`config.mk`:
```
export PLATFORM = ihp-sg13g2
export DESIGN_NAME = bsearch_guesser
export DESIGN_NICKNAME = d
export VERILOG_FILES = /design/src/rtl/bsearch_guesser_pkg.sv /design/src/rtl/bsearch_guesser.sv
export SDC_FILE = /design/constraint.sdc
export NUM_CORES = 1
export LEC_CHECK = 0
export BUFFER_PORTS_ARGS = -buffer_cell sg13g2_buf_1
export CELL_PAD_IN_SITES_DETAIL_PLACEMENT = 0
export CELL_PAD_IN_SITES_GLOBAL_PLACEMENT = 1
export CORE_UTILIZATION = 49
export DETAILED_ROUTE_END_ITERATION = 10
export GPL_ROUTABILITY_DRIVEN = 0
export GPL_TIMING_DRIVEN = 0
export PLACE_DENSITY_LB_ADDON = 0.1
export SLEW_MARGIN = 30
export SYNTH_ARGS = -nofsm -noshare
export SYNTH_HDL_FRONTEND = slang
export SYNTH_SLANG_ARGS = --single-unit
```
`constraint.sdc`:
```
create_clock -name clk -period 2.7 [get_ports clk]
set_clock_uncertainty 0.1 [all_clocks]
set_input_delay 0.135 -clock clk [delete_from_list [all_inputs] [get_ports clk]]
set_output_delay 0.135 -clock clk [all_outputs]
set_load 0.02 [all_outputs]
```
`src/rtl/bsearch_guesser_pkg.sv`:
```
// Shared types and helpers for the binary-search guesser.
// Used by the guesser and by anything that drives its comparator.
package bsearch_guesser_pkg;

  localparam int WIDTH_DEF = 3;

  typedef enum logic [1:0] {
    IDLE   = 2'd0,
    SETTLE = 2'd1,
    SAMPLE = 2'd2,
    DONE   = 2'd3
  } state_t;

  // Flags arrive packed as {E, L, G}
  function automatic logic onehot3(input logic [2:0] f);
    return (f == 3'b100) ||
           (f == 3'b010) ||
           (f == 3'b001);
  endfunction

endpackage

```
`src/rtl/bsearch_guesser.sv`:
```
// Binary-search engine that recovers a hidden operand from a
// magnitude comparator's one-hot E/L/G result.
module bsearch_guesser
  import bsearch_guesser_pkg::*;
#(
  parameter int WIDTH = WIDTH_DEF
) (
  input  logic             clk,
  input  logic             resetn,
  input  logic             start,
  input  logic             E,
  input  logic             L,
  input  logic             G,
  output logic [WIDTH-1:0] guess,
  output logic             busy,
  output logic             done,
  output logic [WIDTH-1:0] found,
  output logic [WIDTH:0]   steps,
  output logic             err
);

  localparam int RW = WIDTH + 1;
  localparam logic [RW-1:0] TOP = RW'((1 << WIDTH) - 1);

  state_t state;
  state_t state_nxt;

  logic [RW-1:0]    lo;
  logic [RW-1:0]    hi;
  logic [RW-1:0]    lo_nxt;
  logic [RW-1:0]    hi_nxt;
  logic [RW-1:0]    mid;
  logic [RW-1:0]    mid_nxt;
  logic [WIDTH-1:0] guess_nxt;
  logic [WIDTH-1:0] found_nxt;
  logic [WIDTH:0]   steps_nxt;
  logic             err_nxt;
  logic             busy_nxt;
  logic             done_nxt;
  logic [2:0]       flags;
  logic             flags_ok;

  // Range is one bit wider than the operand, so the sum never wraps
  function automatic logic [RW-1:0] midpoint(
    input logic [RW-1:0] a,
    input logic [RW-1:0] b
  );
    return RW'(({1'b0, a} + {1'b0, b}) >> 1);
  endfunction

  assign flags    = {E, L, G};
  assign flags_ok = onehot3(flags);
  assign mid      = midpoint(lo, hi);

  always_ff @(posedge clk or negedge resetn) begin
    if (!resetn) begin
      state <= IDLE;
    end else begin
      state <= state_nxt;
    end
  end

  always_comb begin
    state_nxt = state;
    unique case (state)
      IDLE: begin
        if (start) begin
          state_nxt = SETTLE;
        end
      end
      SETTLE: begin
        state_nxt = SAMPLE;
      end
      SAMPLE: begin
        if (!flags_ok) begin
          state_nxt = DONE;
        end else begin
          unique case (1'b1)
            E: state_nxt = DONE;
            L: state_nxt = (mid > lo) ? SETTLE : DONE;
            G: state_nxt = (mid < hi) ? SETTLE : DONE;
            default: state_nxt = DONE;
          endcase
        end
      end
      DONE: begin
        state_nxt = IDLE;
      end
      default: begin
        state_nxt = IDLE;
      end
    endcase
  end

  always_comb begin
    lo_nxt    = lo;
    hi_nxt    = hi;
    found_nxt = found;
    steps_nxt = steps;
    err_nxt   = err;
    guess_nxt = guess;
    mid_nxt   = '0;
    unique case (state)
      IDLE: begin
        if (start) begin
          lo_nxt    = '0;
          hi_nxt    = TOP;
          found_nxt = '0;
          steps_nxt = '0;
          err_nxt   = 1'b0;
        end
      end
      SAMPLE: begin
        steps_nxt = steps + RW'(1);
        if (!flags_ok) begin
          err_nxt = 1'b1;
        end else begin
          unique case (1'b1)
            E: found_nxt = guess;
            L: begin
              if (mid > lo) begin
                hi_nxt = mid - RW'(1);
              end else begin
                err_nxt = 1'b1;
              end
            end
            G: begin
              if (mid < hi) begin
                lo_nxt = mid + RW'(1);
              end else begin
                err_nxt = 1'b1;
              end
            end
            default: err_nxt = 1'b1;
          endcase
        end
      end
      default: begin
      end
    endcase
    // Guess is registered on entry to SETTLE so it is stable all cycle
    if (state_nxt == SETTLE) begin
      mid_nxt   = midpoint(lo_nxt, hi_nxt);
      guess_nxt = mid_nxt[WIDTH-1:0];
    end
    busy_nxt = (state_nxt == SETTLE) ||
               (state_nxt == SAMPLE);
    done_nxt = (state_nxt == DONE);
  end

  always_ff @(posedge clk or negedge resetn) begin
    if (!resetn) begin
      lo    <= '0;
      hi    <= TOP;
      guess <= '0;
      found <= '0;
      steps <= '0;
      err   <= 1'b0;
      busy  <= 1'b0;
      done  <= 1'b0;
    end else begin
      lo    <= lo_nxt;
      hi    <= hi_nxt;
      guess <= guess_nxt;
      found <= found_nxt;
      steps <= steps_nxt;
      err   <= err_nxt;
      busy  <= busy_nxt;
      done  <= done_nxt;
    end
  end

endmodule

```
Word-level counts from Yosys, hierarchy flattened

Cells that the tools add are included.
Widths: inputs -> output; s select.

Eq/ne operators: 15
Mux-type cells: 28
Magnitude comparators: 2
Reduce and logical (&&, ||, !) cells: 8
Add/subtract/negate cells: 5

Operators by type and width:

| kind                | number |
|---|---|
| $mux 4              | 9 |
| $pmux 4 s2          | 3 |
| $mux 3              | 3 |
| $add 4x1->4 const B | 2 |
| $eq 2x2->1 const B  | 4 |
| $mux 2              | 4 |
| $ne 4x4->1 const B  | 2 |
| $pmux 2 s4          | 1 |
| $ne 2x2->1 const B  | 3 |
| $pmux 3 s2          | 1 |
| $add 4x4->5         | 1 |
| $reduce_and 5->1    | 1 |
| $add 4x4->4         | 1 |
| $eq 2x1->1 const B  | 2 |
| $gt 4x4->1          | 1 |
| $lt 4x4->1          | 1 |
| $mux 1              | 4 |
| $pmux 2 s2          | 1 |
| $reduce_and 4->1    | 1 |
| $sub 4x1->4 const B | 1 |
| $eq 3x1->1 const B  | 1 |
| $eq 3x2->1 const B  | 1 |
| $eq 3x3->1 const B  | 1 |
| $logic_or 1x1->1    | 3 |
| other kinds (6)     | 6 |

Flip-flop bits (word level): 23
Output and inout bits: 13

Logic depth before layout (Yosys ltp)

Gate-level depths: netlist of the first run.

Depth after elaboration: 8
Mapped depth: 12

Worst setup path before layout of the first run

Ideal clock, no wire load.

Kind: register -> register
Start point: reg lo[2]
End point: reg guess[2]
Stages on the path, launching flop included: 12
Setup slack: 0.928 ns
Required time: 2.469 ns
Data arrival time: 1.541 ns
Buffers on the path: 1
Cells stage by stage: dfrbpq_1 > buf_16 > nand2b_2 > nand2_2 > a221oi_1 > or3_1 > nand3_1 > a221oi_1 > o21ai_1 > a21oi_2 > xnor2_1 > a21oi_1

Word-level cells in the longest chain between the ends: 7
Elaborated cells on any way between the ends: 21
Classes of those cells: add/sub (4); order compare (2); eq/ne (1); mux (14)

RTL lines:

| what                                             | RTL line                                      | source |
|---|---|---|
| start, declared                                  | bsearch_guesser.sv:28                         | `logic [RW-1:0] lo;` |
| start signal, assigned                           | bsearch_guesser.sv:162                        | `lo <= lo_nxt;` |
| $add 4x4->5                                      | bsearch_guesser.sv:48                         | `return RW'(({1'b0, a} + {1'b0, b}) >> 1);` |
| $add 4x1->4 (tied with other cells)              | bsearch_guesser.sv:129                        | `lo_nxt = mid + RW'(1);` |
| $mux 4 (tied with other cells)                   | bsearch_guesser.sv:128                        | `if (mid < hi) begin` |
| $mux 4 / $pmux 2 s2 (equally long branches)      | bsearch_guesser.sv:118, bsearch_guesser.sv:78 |  |
| $mux 4 / $mux 2 (equally long branches)          | bsearch_guesser.sv:115, bsearch_guesser.sv:75 |  |
| $pmux 4 s2 / $pmux 2 s4 (equally long branches)  | bsearch_guesser.sv:103, bsearch_guesser.sv:65 |  |
| $add 4x4->4 / $eq 2x1->1 (equally long branches) | bsearch_guesser.sv:48, bsearch_guesser.sv:142 |  |
| end signal, assigned                             | bsearch_guesser.sv:164                        | `guess <= guess_nxt;` |
| end, declared                                    | bsearch_guesser.sv:14                         | `output logic [WIDTH-1:0] guess,` |

Parallel ways exist; a longest one is shown, timed or not.
A chain may end at the register's enable or synchronous reset.

Worst setup path after layout of the first run

Same ends and word-level chain as after synthesis.

==> impl_metrics.csv, run 1 <==
group,metric,value,unit
run_status,status,"finished clean",
clock_tree,clock_latency,0.19,ns
setup_path,crit_required,2.66,ns
sta,grt_setup_unrepaired,"false",
synthesis,yosys.area.top_type,"dfrbpq_1",
synthesis,yosys_register_bits,23,
setup_path,cpMaxStageDelayCell,"a221oi_1",
synthesis,syn_inst,222,
route,top_layer_used,"Metal4",
route,route.metal3.wl,2.93,mm
cells_and_area,drive_above_1_share,6.15,%
synthesis,synth_top_area_share,36.6,%
route,num_vias,1729,
place,portBuffers,18,
clock_tree,cts_buffer_depth,2,
global_route,antenna_found_initial,0,
clock_tree,cts_sinks,23,
job,cap_violations,0,
clock_tree,cts_hold_buf,0,
sta,tightest_slew,0.371,ns
global_route,grt_pass1_wl,10.6,mm
floorplanning,coreArea,0.00595,mm^2
sta,period_share,87.8,%
synthesis,yosysSeqAreaShare,36.6,%
setup_path,cp_max_fo,8,
synthesis,yosysWarningCount,1,
sta,min_period,2.37,ns
synthesis,ys_types,31,
sta,finalSetupViolCount,0,
clock_tree,htree_num_levels,2,
global_route,grt_max_degree,9,
route,antenna_left,0,
floorplanning,tapCellCount,0,
setup_path,worst-setup-path-type,"reg2reg",
setup_path,ff2ff_path_depth,12,
floorplanning,start_util,51.7,%
route,routed_via_density,6.65,
cells_and_area,antenna_cells,0,
setup_path,critPathMaxStageDelay,0.34,ns
power_and_ir_drop,p_leak,173,nW
clock_tree,path_clk_slew,0.05,ns
place,pre_cts_ws,0.405,ns
floorplanning,dieWidth,114,um
place,placed_cells,254,
place,place_hpwl,5.25,mm
route,wl_metal2,3.04,mm
route,routed_wl,6.41,mm
cells_and_area,nets,267,
setup_path,crit_top_cell,"a221oi_1",
synthesis,synthTopCellsByCount,"23 x dfrbpq_1, 23 x inv_1, 23 x o21ai_1, 19 x nor2_1, 16 x a22oi_1",
place,placed_area,0.00331,mm^2
cells_and_area,syn_to_final_growth,10.1,%
sta,max_freq,422,MHz
setup_path,crit_cells,12,
clock_tree,cts_tree,"done",
sta,timing.slew.headroom,85.2,%
sta,fin_ws,0.329,ns
floorplanning,num_io_pins,19,
clock_tree,postCtsSetupBuffers,0,
clock_tree,cts_resized,0,
cells_and_area,final_area,0.00339,mm^2
route,drt-wirelength-per-cell,24.6,um
power_and_ir_drop,max-vdd-ir-drop,0.00263,V
route,drc,0,
cells_and_area,final_cells,260,
setup_path,cp.arrival,2.33,ns
synthesis,synth_fp_nets,228,
sta,report.final.slew_viol_count,0,
global_route,grt_pass1_vias,1734,
synthesis,syn_avg_cell_area,13.9,um^2
sta,hold_viol,0,
synthesis,ys.flop_type,"dfrbpq_1",
floorplanning,fp.dieH,114,um
setup_path,endpoint_kind,"flip-flop",
setup_path,critical-path-top-delay-family,"compound AO/OA/AOI/OAI gates",
synthesis,syn-cell-area,0.00308,mm^2
route,drt_iter0_markers,168,
floorplanning,fp.dieArea,0.0131,mm^2
global_route,grt.total_usage,7.26,%
floorplanning,fp-row-count,20,
sta,fanout_violations,0,
route,routed-wl-metal4,439,um
sta,fin_setup_tns,0,ns
synthesis,synthTopCellsByArea,"dfrbpq_1 37%, o21ai_1 6.8%, a22oi_1 5.6%",
setup_path,cp-start-kind,"flip-flop",
setup_path,path_cells,"buf_16 -> buf_1 -> nand2b_2 -> nand2_2 -> a221oi_1 -> or3_1 -> nand3_1 -> a221oi_1 -> o21ai_1 -> a21oi_2 -> xnor2_1 -> a21oi_1",
global_route,grt.overflow.total,0,
sta,holdWs,0.163,ns
clock_tree,numCtsBuffers,5,
setup_path,critPathBufInv,2,
power_and_ir_drop,power_density,415,mW/mm^2
route,drtPass1Iterations,4,
hold_path,hp-class,"in2async",
clock_tree,ctsRootBufferMaster,"buf_4",
-- power by group --
group          switching [W]  internal (W)
combinational       0.000358      0.000225
clock              0.0000741     0.0000694
sequential         0.0000644      0.000615
-- cell type report --
class,count,area [um^2]
inverters,24,132
fillers,349,2560
repair buffers,32,232
multi-input cells,165,1690
clock inverters,1,5.44
flip-flops and latches,23,1130
clock buffers,5,72.6
plain buffers,10,132
-- layout by cell type (no fill, tap or decap) --
cell type / synthesis / layout
a21o_1: 5 / 5
and3_1: 2 / 2
or2_1: 5 / 5
nand3b_1: 2 / 2
nand2_2: 1 / 1
inv_1: 23 / 24
nor2_1: 19 / 19
nand2b_2: 2 / 2
buf_1: 5 / 37
buf_2: 3 / 3
inv_2: 1 / 1
and2_1: 6 / 6
xor2_1: 1 / 1
mux2_1: 1 / 1
a22oi_1: 16 / 16
a221oi_1: 11 / 11
nand2_1: 11 / 11
dfrbpq_1: 23 / 23
nor3_1: 6 / 6
a21oi_1: 12 / 12
o21ai_1: 23 / 23
nor4_1: 5 / 5
nand2b_1: 4 / 4
xnor2_1: 10 / 10
nor2b_1: 6 / 6
nand3_1: 10 / 10
a21oi_2: 2 / 2
buf_16: 1 / 1
and4_1: 1 / 1
buf_8: 1 / 1
or3_1: 4 / 4
buf_4: 0 / 5
-- kinds of logic after synthesis --
logic type,after synthesis,synth area share (%)
AO/OA/AOI/OAI,69,24.2
multiplexers,1,0.590
AND/OR/NAND/NOR,84,24.8
XOR/XNOR,11,5.19
buffers and inverters,34,8.61
flip-flops,23,36.6
-- metal layers --
| metal | vias up | track usage (%) |
|---|---|---|
| Metal5 | - | 0 |
| Metal4 | 0 | 0.481 |
| Metal3 | 91 | 12.0 |
| Metal2 | 752 | 17.2 |
| Metal1 | 886 | - |
-- flip-flops by register name, indices dropped and copies added, names as in the netlist, 2 cells and up --
register / count
hi: 4
lo: 4
steps: 4
found: 3
guess: 3
state: 2
-- per-stage QoR --
step | utilization [%] | power [W]
after floorplan | - | 0.00109
after global placement | 53.9 | 0.00123
after detailed placement | 55.6 | 0.00126
after CTS | 56.9 | 0.00141
after global routing | 56.9 | 0.00150
final | 56.9 | 0.00141
-- path summary, 6_finish.rpt --
check | from | endpoint | slack [ns]
min reg2reg | steps[2] | steps[2] | 0.22
min in group clk | E | err | 0.20
min | resetn | hi[3] | 0.16
max reg2reg | lo[2] | guess[2] | 0.33
max | lo[2] | guess[2] | 0.33
max in group asynchronous | resetn | guess[1] | 1.84
No activity file was read; power rests on OpenSTA's default activity.
==> inputs of run 2 (changes only) <==
--- a/config.mk
+++ b/config.mk
@@ -5,10 +5,12 @@
 export SDC_FILE = /design/constraint.sdc
 export NUM_CORES = 1
 export LEC_CHECK = 0
+export ABC_AREA = 1
 export BUFFER_PORTS_ARGS = -buffer_cell sg13g2_buf_1
+export CAP_MARGIN = 20
 export CELL_PAD_IN_SITES_DETAIL_PLACEMENT = 0
 export CELL_PAD_IN_SITES_GLOBAL_PLACEMENT = 1
-export CORE_UTILIZATION = 49
+export CORE_UTILIZATION = 48
 export DETAILED_ROUTE_END_ITERATION = 10
 export GPL_ROUTABILITY_DRIVEN = 0
 export GPL_TIMING_DRIVEN = 0
==> run 2 against run 1 <==
  * Maximum frequency rose by 8.0%
  * Synthesized cell count is 6.3% lower
  * Critical path depth is 6 higher
  * Core utilization fell by 2.0 points
  * Critical endpoint unchanged
==> impl_metrics.csv, run 2 <==
group,metric,value,unit
run_status,status,"finished clean",
clock_tree,cts_resized,0,
cells_and_area,syn_to_final_growth,9.40,%
synthesis,yosysSeqAreaShare,42.0,%
sta,min_period,2.20,ns
global_route,antenna_found_initial,0,
synthesis,ys_types,21,
floorplanning,tapCellCount,0,
global_route,use_metal3,9.29,%
cells_and_area,final_common_cell,"nand2_1",
sta,report.final.slew_viol_count,0,
setup_path,cp-start-kind,"flip-flop",
synthesis,syn_avg_cell_area,12.9,um^2
clock_tree,cts_sinks,23,
global_route,grt.total_usage,5.82,%
power_and_ir_drop,power_density,597,mW/mm^2
setup_path,endpoint_kind,"flip-flop",
synthesis,yosys_register_bits,23,
clock_tree,numCtsBuffers,5,
cells_and_area,nets,245,
synthesis,synth_fp_nets,214,
global_route,grt_pass1_wl,8.03,mm
sta,fin_setup_tns,0,ns
setup_path,worst-setup-path-type,"reg2reg",
cells_and_area,final_cell_mix,"42 x nand2_1, 33 x inv_1, 26 x buf_1",
sta,tightest_slew,0.235,ns
place,place_hpwl,3.92,mm
global_route,grt.overflow.total,0,
setup_path,critPathMaxStageDelay,0.22,ns
cells_and_area,antenna_cells,0,
global_route,use_metal4,0,%
global_route,busiest_layer,"Metal2",
place,pre_cts_ws,0.529,ns
route,antenna_left,0,
place,portBuffers,18,
job,cap_violations,0,
hold_path,hp-class,"in2async",
synthesis,ys.flop_type,"dfrbpq_1",
setup_path,crit_top_cell,"nand3_1",
clock_tree,ctsRootBufferMaster,"buf_4",
sta,fanout_violations,0,
global_route,grt_util_metal2,14.7,%
route,num_vias,1354,
sta,fin_ws,0.503,ns
cells_and_area,reg_top3,"hi: 4 flops, lo: 4 flops, steps: 4 flops",
setup_path,cpMaxStageDelayCell,"dfrbpq_1",
setup_path,cp.arrival,2.17,ns
power_and_ir_drop,p_leak,160,nW
route,routed_via_density,5.69,
setup_path,cp_max_fo,7,
clock_tree,path_clk_slew,0.04,ns
clock_tree,clock_latency,0.19,ns
cells_and_area,fillCellCount,324,
global_route,grt_pass1_vias,1400,
floorplanning,num_io_pins,19,
sta,grt_setup_unrepaired,"false",
route,routed_wl,4.71,mm
floorplanning,dieWidth,110,um
route,drc,0,
synthesis,synthTopCellsByCount,"42 x nand2_1, 32 x inv_1, 23 x dfrbpq_1, 20 x nor2_1, 20 x o21ai_1",
route,drt-wirelength-per-cell,19.8,um
route,drt_iter0_markers,81,
clock_tree,htree_num_levels,2,
synthesis,yosys.cell_count.top_type,"nand2_1",
setup_path,crit_required,2.68,ns
synthesis,yosys.area.top_type,"dfrbpq_1",
floorplanning,fp.dieArea,0.0120,mm^2
synthesis,synth_top_area_share,42.0,%
setup_path,path_cells,"xnor2_1 -> nand2_2 -> nand3_1 -> nand3_1 -> nand2_2 -> a21oi_1 -> nand2_2 -> nand3_1 -> buf_4 -> nand2_1 -> nand3_1 -> nand2_1 -> nand2_2 -> o21ai_1 -> nand2_2 -> nand3_1 -> nand3_1 -> nand2_1",
synthesis,yosysWarningCount,1,
setup_path,r2r_start,"lo[1]",
sta,finalSetupViolCount,0,
clock_tree,cts_tree,"done",
synthesis,synthTopCellsByArea,"dfrbpq_1 42%, nand2_1 11%, o21ai_1 6.8%",
floorplanning,fp.dieH,110,um
sta,hold_viol,0,
power_and_ir_drop,max-vdd-ir-drop,0.00497,V
floorplanning,coreArea,0.00534,mm^2
sta,max_freq,455,MHz
sta,period_share,81.4,%
route,drtPass1Iterations,4,
floorplanning,fp-row-count,19,
sta,timing.slew.headroom,90.6,%
clock_tree,postCtsSetupBuffers,0,
cells_and_area,drive_above_1_share,7.98,%
sta,holdWs,0.143,ns
power_and_ir_drop,power,0.00175,W
clock_tree,cts_hold_buf,0,
synthesis,syn_inst,208,
floorplanning,start_util,50.2,%
global_route,grt_max_degree,9,
clock_tree,cts_buffer_depth,2,
setup_path,cp-startpoint,"lo[1]",
synthesis,syn-cell-area,0.00268,mm^2
-- run 2: changes by cell type after synthesis, moves of 5 or more --
cell / previous run / this run
nand3_1: 10 / 16
or2_1: 5 / 0
nand2_1: 11 / 42
nand4_1: 0 / 5
a22oi_1: 16 / 0
nand2_2: 1 / 8
a221oi_1: 11 / 0
and2_1: 6 / 0
inv_1: 23 / 32
-- run 2: logic make-up after synthesis --
logic type / share of synthesized area (%)
AOI/OAI and AO/OA: 12.0
xor gates and xnor gates: 5.95
buffers and inverters: 8.52
DFF: 42.0
and+or+nand+nor: 31.6
-- run 2: worst max-delay path: cells and delay by family (launching register included) --
family | cells | cell delay [ns]
AOI/OAI and AO/OA | 2 | 0.29
DFF | 1 | 0.22
and+or+nand+nor | 14 | 1.18
buffers and inverters | 1 | 0.11
xor gates and xnor gates | 1 | 0.15
-- run 2: stage by stage --
| step | cells | area (um^2) | util, % |
|---|---|---|---|
| finish | 238 | 2940 | 54.9 |
| global route | 238 | 2940 | 54.9 |
| CTS | 238 | 2940 | 54.9 |
| detailed placement | 232 | 2860 | 53.5 |
| global placement | 226 | 2810 | 52.7 |
| floorplan | 208 | 2680 | - |
-- run 2: worst paths after layout --
path                       cells past startpoint       end  slack [ns]
max                                           18  guess[2]        0.50
min                                            2  guess[1]        0.14
max reg2reg                                   18  guess[2]        0.50
min reg2reg                                    2  found[2]        0.19
max in group asynchronous                      3      done        2.06
min in group clk                               2  found[2]        0.19
-- run 2: metal layers --
layer,up-vias,wire length (um)
Metal5,-,0
Metal4,0,64
Metal3,14,2070
Metal2,601,2580
Metal1,739,-
-- run 2: area by class of cell --
class                   count  area (um^2)  area share, %
multi-input cells         148         1330           45.2
flip-flops and latches     23         1130           38.4
inverters                  33          185           6.30
repair buffers             24          174           5.93
clock buffers               5         72.6           2.47
plain buffers               4         43.5           1.48
clock inverters             1         5.44          0.185
-- run 2: power by group --
| group | switching (W) | internal, W |
|---|---|---|
| combinational | 0.000584 | 0.000317 |
| clock | 0.0000691 | 0.0000693 |
| sequential | 0.0000619 | 0.000651 |
| total | 0.000715 | 0.00104 |
==> inputs of run 3 (changes only) <==
--- a/config.mk
+++ b/config.mk
@@ -10,7 +10,7 @@
 export CAP_MARGIN = 20
 export CELL_PAD_IN_SITES_DETAIL_PLACEMENT = 0
 export CELL_PAD_IN_SITES_GLOBAL_PLACEMENT = 1
-export CORE_UTILIZATION = 48
+export CORE_UTILIZATION = 44
 export DETAILED_ROUTE_END_ITERATION = 10
 export GPL_ROUTABILITY_DRIVEN = 0
 export GPL_TIMING_DRIVEN = 0
==> constraint.sdc (replaced) <==
create_clock -name clk -period 2.2 [get_ports clk]
set_clock_uncertainty 0.1 [all_clocks]
set_input_delay 0.11 -clock clk [delete_from_list [all_inputs] [get_ports clk]]
set_output_delay 0.11 -clock clk [all_outputs]
set_load 0.02 [all_outputs]
==> run 3 against run 2 <==
  * Clock power grew 27%
  * Via count grew 3.8%
  * Flip-flop and latch count is the same
  * Clock-buffer cell count is the same
  * Sequential share of layout area shrank 2.0 points
  * Hold slack lost 0.046 ns
  * Core utilization shrank 1.9 points
  * Worst setup slack lost 0.35 ns
  * Final cell count grew 5.9%
  * Register-to-register slack lost 0.35 ns
  * Final area grew 6.2%
  * Maximum frequency grew 7.3%
  * Critical endpoint unchanged
==> impl_metrics.csv, run 3 (synthesis results as in run 2) <==
group,metric,value,unit
global_route,grt_max_degree,9,
clock_tree,cts_buffer_depth,2,
sta,period_share,93.1,%
route,drc,0,
route,routed_via_density,5.58,
floorplanning,dieWidth,113,um
run_status,status,"finished clean",
floorplanning,fp.dieArea,0.0128,mm^2
sta,fanout_violations,0,
clock_tree,path_clk_slew,0.05,ns
route,route.metal3.wl,2.29,mm
route,num_vias,1405,
setup_path,endpoint_kind,"flip-flop",
sta,holdWs,0.0968,ns
cells_and_area,fillCellCount,370,
clock_tree,htree_num_levels,2,
floorplanning,num_io_pins,19,
sta,tightest_slew,0.229,ns
clock_tree,cts_sinks,23,
global_route,antenna_found_initial,0,
route,drt_iter0_markers,61,
setup_path,cp-startpoint,"hi[1]",
job,cap_violations,0,
global_route,grt_pass1_wl,8.14,mm
sta,min_period,2.05,ns
global_route,grt_pass1_vias,1418,
clock_tree,clock_latency,0.19,ns
sta,grt_setup_unrepaired,"true",
cells_and_area,reg_top3,"hi: 4 flops, lo: 4 flops, steps: 4 flops",
clock_tree,numCtsBuffers,5,
cells_and_area,drive_above_1_share,17.1,%
place,place_hpwl,3.98,mm
cells_and_area,nets,259,
cells_and_area,final_cell_mix,"38 x buf_1, 36 x nand2_1, 31 x inv_1",
route,top_layer_used,"Metal4",
route,wl_metal2,2.60,mm
setup_path,r2r_start,"hi[1]",
route,antenna_left,0,
route,drtPass1Iterations,4,
clock_tree,ctsRootBufferMaster,"buf_4",
setup_path,worst-setup-path-type,"reg2reg",
floorplanning,tapCellCount,0,
route,routed-wl-metal4,76,um
route,drt-wirelength-per-cell,19.7,um
setup_path,crit_required,2.18,ns
floorplanning,start_util,45.6,%
place,placed_area,0.00286,mm^2
floorplanning,fp-row-count,20,
setup_path,cp-start-kind,"flip-flop",
power_and_ir_drop,power_density,731,mW/mm^2
clock_tree,cts_tree,"done",
sta,hold_viol,0,
power_and_ir_drop,p_leak,180,nW
setup_path,cp.arrival,2.03,ns
global_route,grt.overflow.total,0,
sta,max_freq,488,MHz
power_and_ir_drop,max-vdd-ir-drop,0.00511,V
cells_and_area,antenna_cells,0,
cells_and_area,multi_input_comb_area,0.00139,mm^2
floorplanning,fp.dieH,113,um
cells_and_area,syn_to_final_growth,16.2,%
sta,fin_setup_tns,0,ns
cells_and_area,final_common_cell,"buf_1",
setup_path,cp_max_fo,6,
floorplanning,coreArea,0.00588,mm^2
cells_and_area,final_area,0.00312,mm^2
sta,finalSetupViolCount,0,
place,portBuffers,18,
hold_path,hp-class,"in2async",
sta,timing.slew.headroom,90.9,%
global_route,grt.total_usage,5.75,%
route,routed_wl,4.97,mm
sta,report.final.slew_viol_count,0,
cells_and_area,seq_area,0.00113,mm^2
[run 3: cell types whose count changed in the layout (fill, tap and decap cells not counted), moves of 4 or more]
cell	change
buf_1	+12
nor2_1	-7
nor2_2	+7
nand2_1	-6
nand2_2	+6
dfrbpq_1	-4
dfrbpq_2	+4
[run 3: per-stage QoR]
| step | utilization, % | worst slack, ns | instances | total power, W |
|---|---|---|---|---|
| after floorplan | - | 0.330 | 208 | 0.00172 |
| after CTS | 49.9 | 0.0152 | 238 | 0.00217 |
| after global routing | 53.1 | -0.0455 | 252 | 0.00249 |
| after global placement | 47.9 | 0.0863 | 226 | 0.00196 |
| final | 53.1 | 0.152 | 252 | 0.00228 |
| after detailed placement | 48.6 | 0.0507 | 232 | 0.00199 |
[run 3: timing repair]
action,in CTS,in global routing
gates resized for setup,0,22
endpoints found under the setup margin,0,3
setup buffers,0,14
hold buffers,0,0
[run 3: metal layers]
metal | track usage, % | vias to the layer above
Metal5 | 0 | -
Metal4 | 0 | 0
Metal3 | 9.57 | 18
Metal2 | 13.9 | 618
Metal1 | - | 769
[run 3: final cells by class]
cell class / instances / share of cell area, %
clock inverter: 1 / 0.175
multi-input combinational: 148 / 44.6
timing repair buffer: 38 / 9.13
buffer: 4 / 1.40
sequential: 23 / 36.4
clock buffer: 5 / 2.33
inverter: 33 / 6.05
[run 3: worst max-delay path, cell delays in order (launching register included)]
cell and delay, ns:
dfrbpq_2 0.21, xnor2_1 0.14, nand2_2 0.11, nand3_1 0.07, nand3_1 0.09, buf_4 0.10
nand2_2 0.06, nor2_2 0.04, nor2_2 0.05, nand2_2 0.08, nand3_1 0.05, buf_4 0.11
nand2_2 0.04, nor2b_1 0.08, nor2b_2 0.07, nand2_2 0.07, o21ai_1 0.19, nand2_2 0.09
nand2_1 0.04, nand2_1 0.05, nand3_1 0.04, nand2_1 0.06
[run 3: final timing paths]
path,to,slack [ns],cells past startpoint
setup / recovery,guess[2],0.15,21
min in group clk,state[1],0.14,5
setup reg to reg,guess[2],0.15,21
max in group asynchronous,state[0],1.39,4
hold / removal,guess[2],0.1,2
hold reg to reg,err,0.19,2
[run 3: report_power, final]
group          total, W  internal [W]  switching [W]
clock network  0.000175     0.0000851      0.0000895
logic           0.00122      0.000462       0.000757
registers      0.000888      0.000804      0.0000841
total           0.00228       0.00135       0.000930
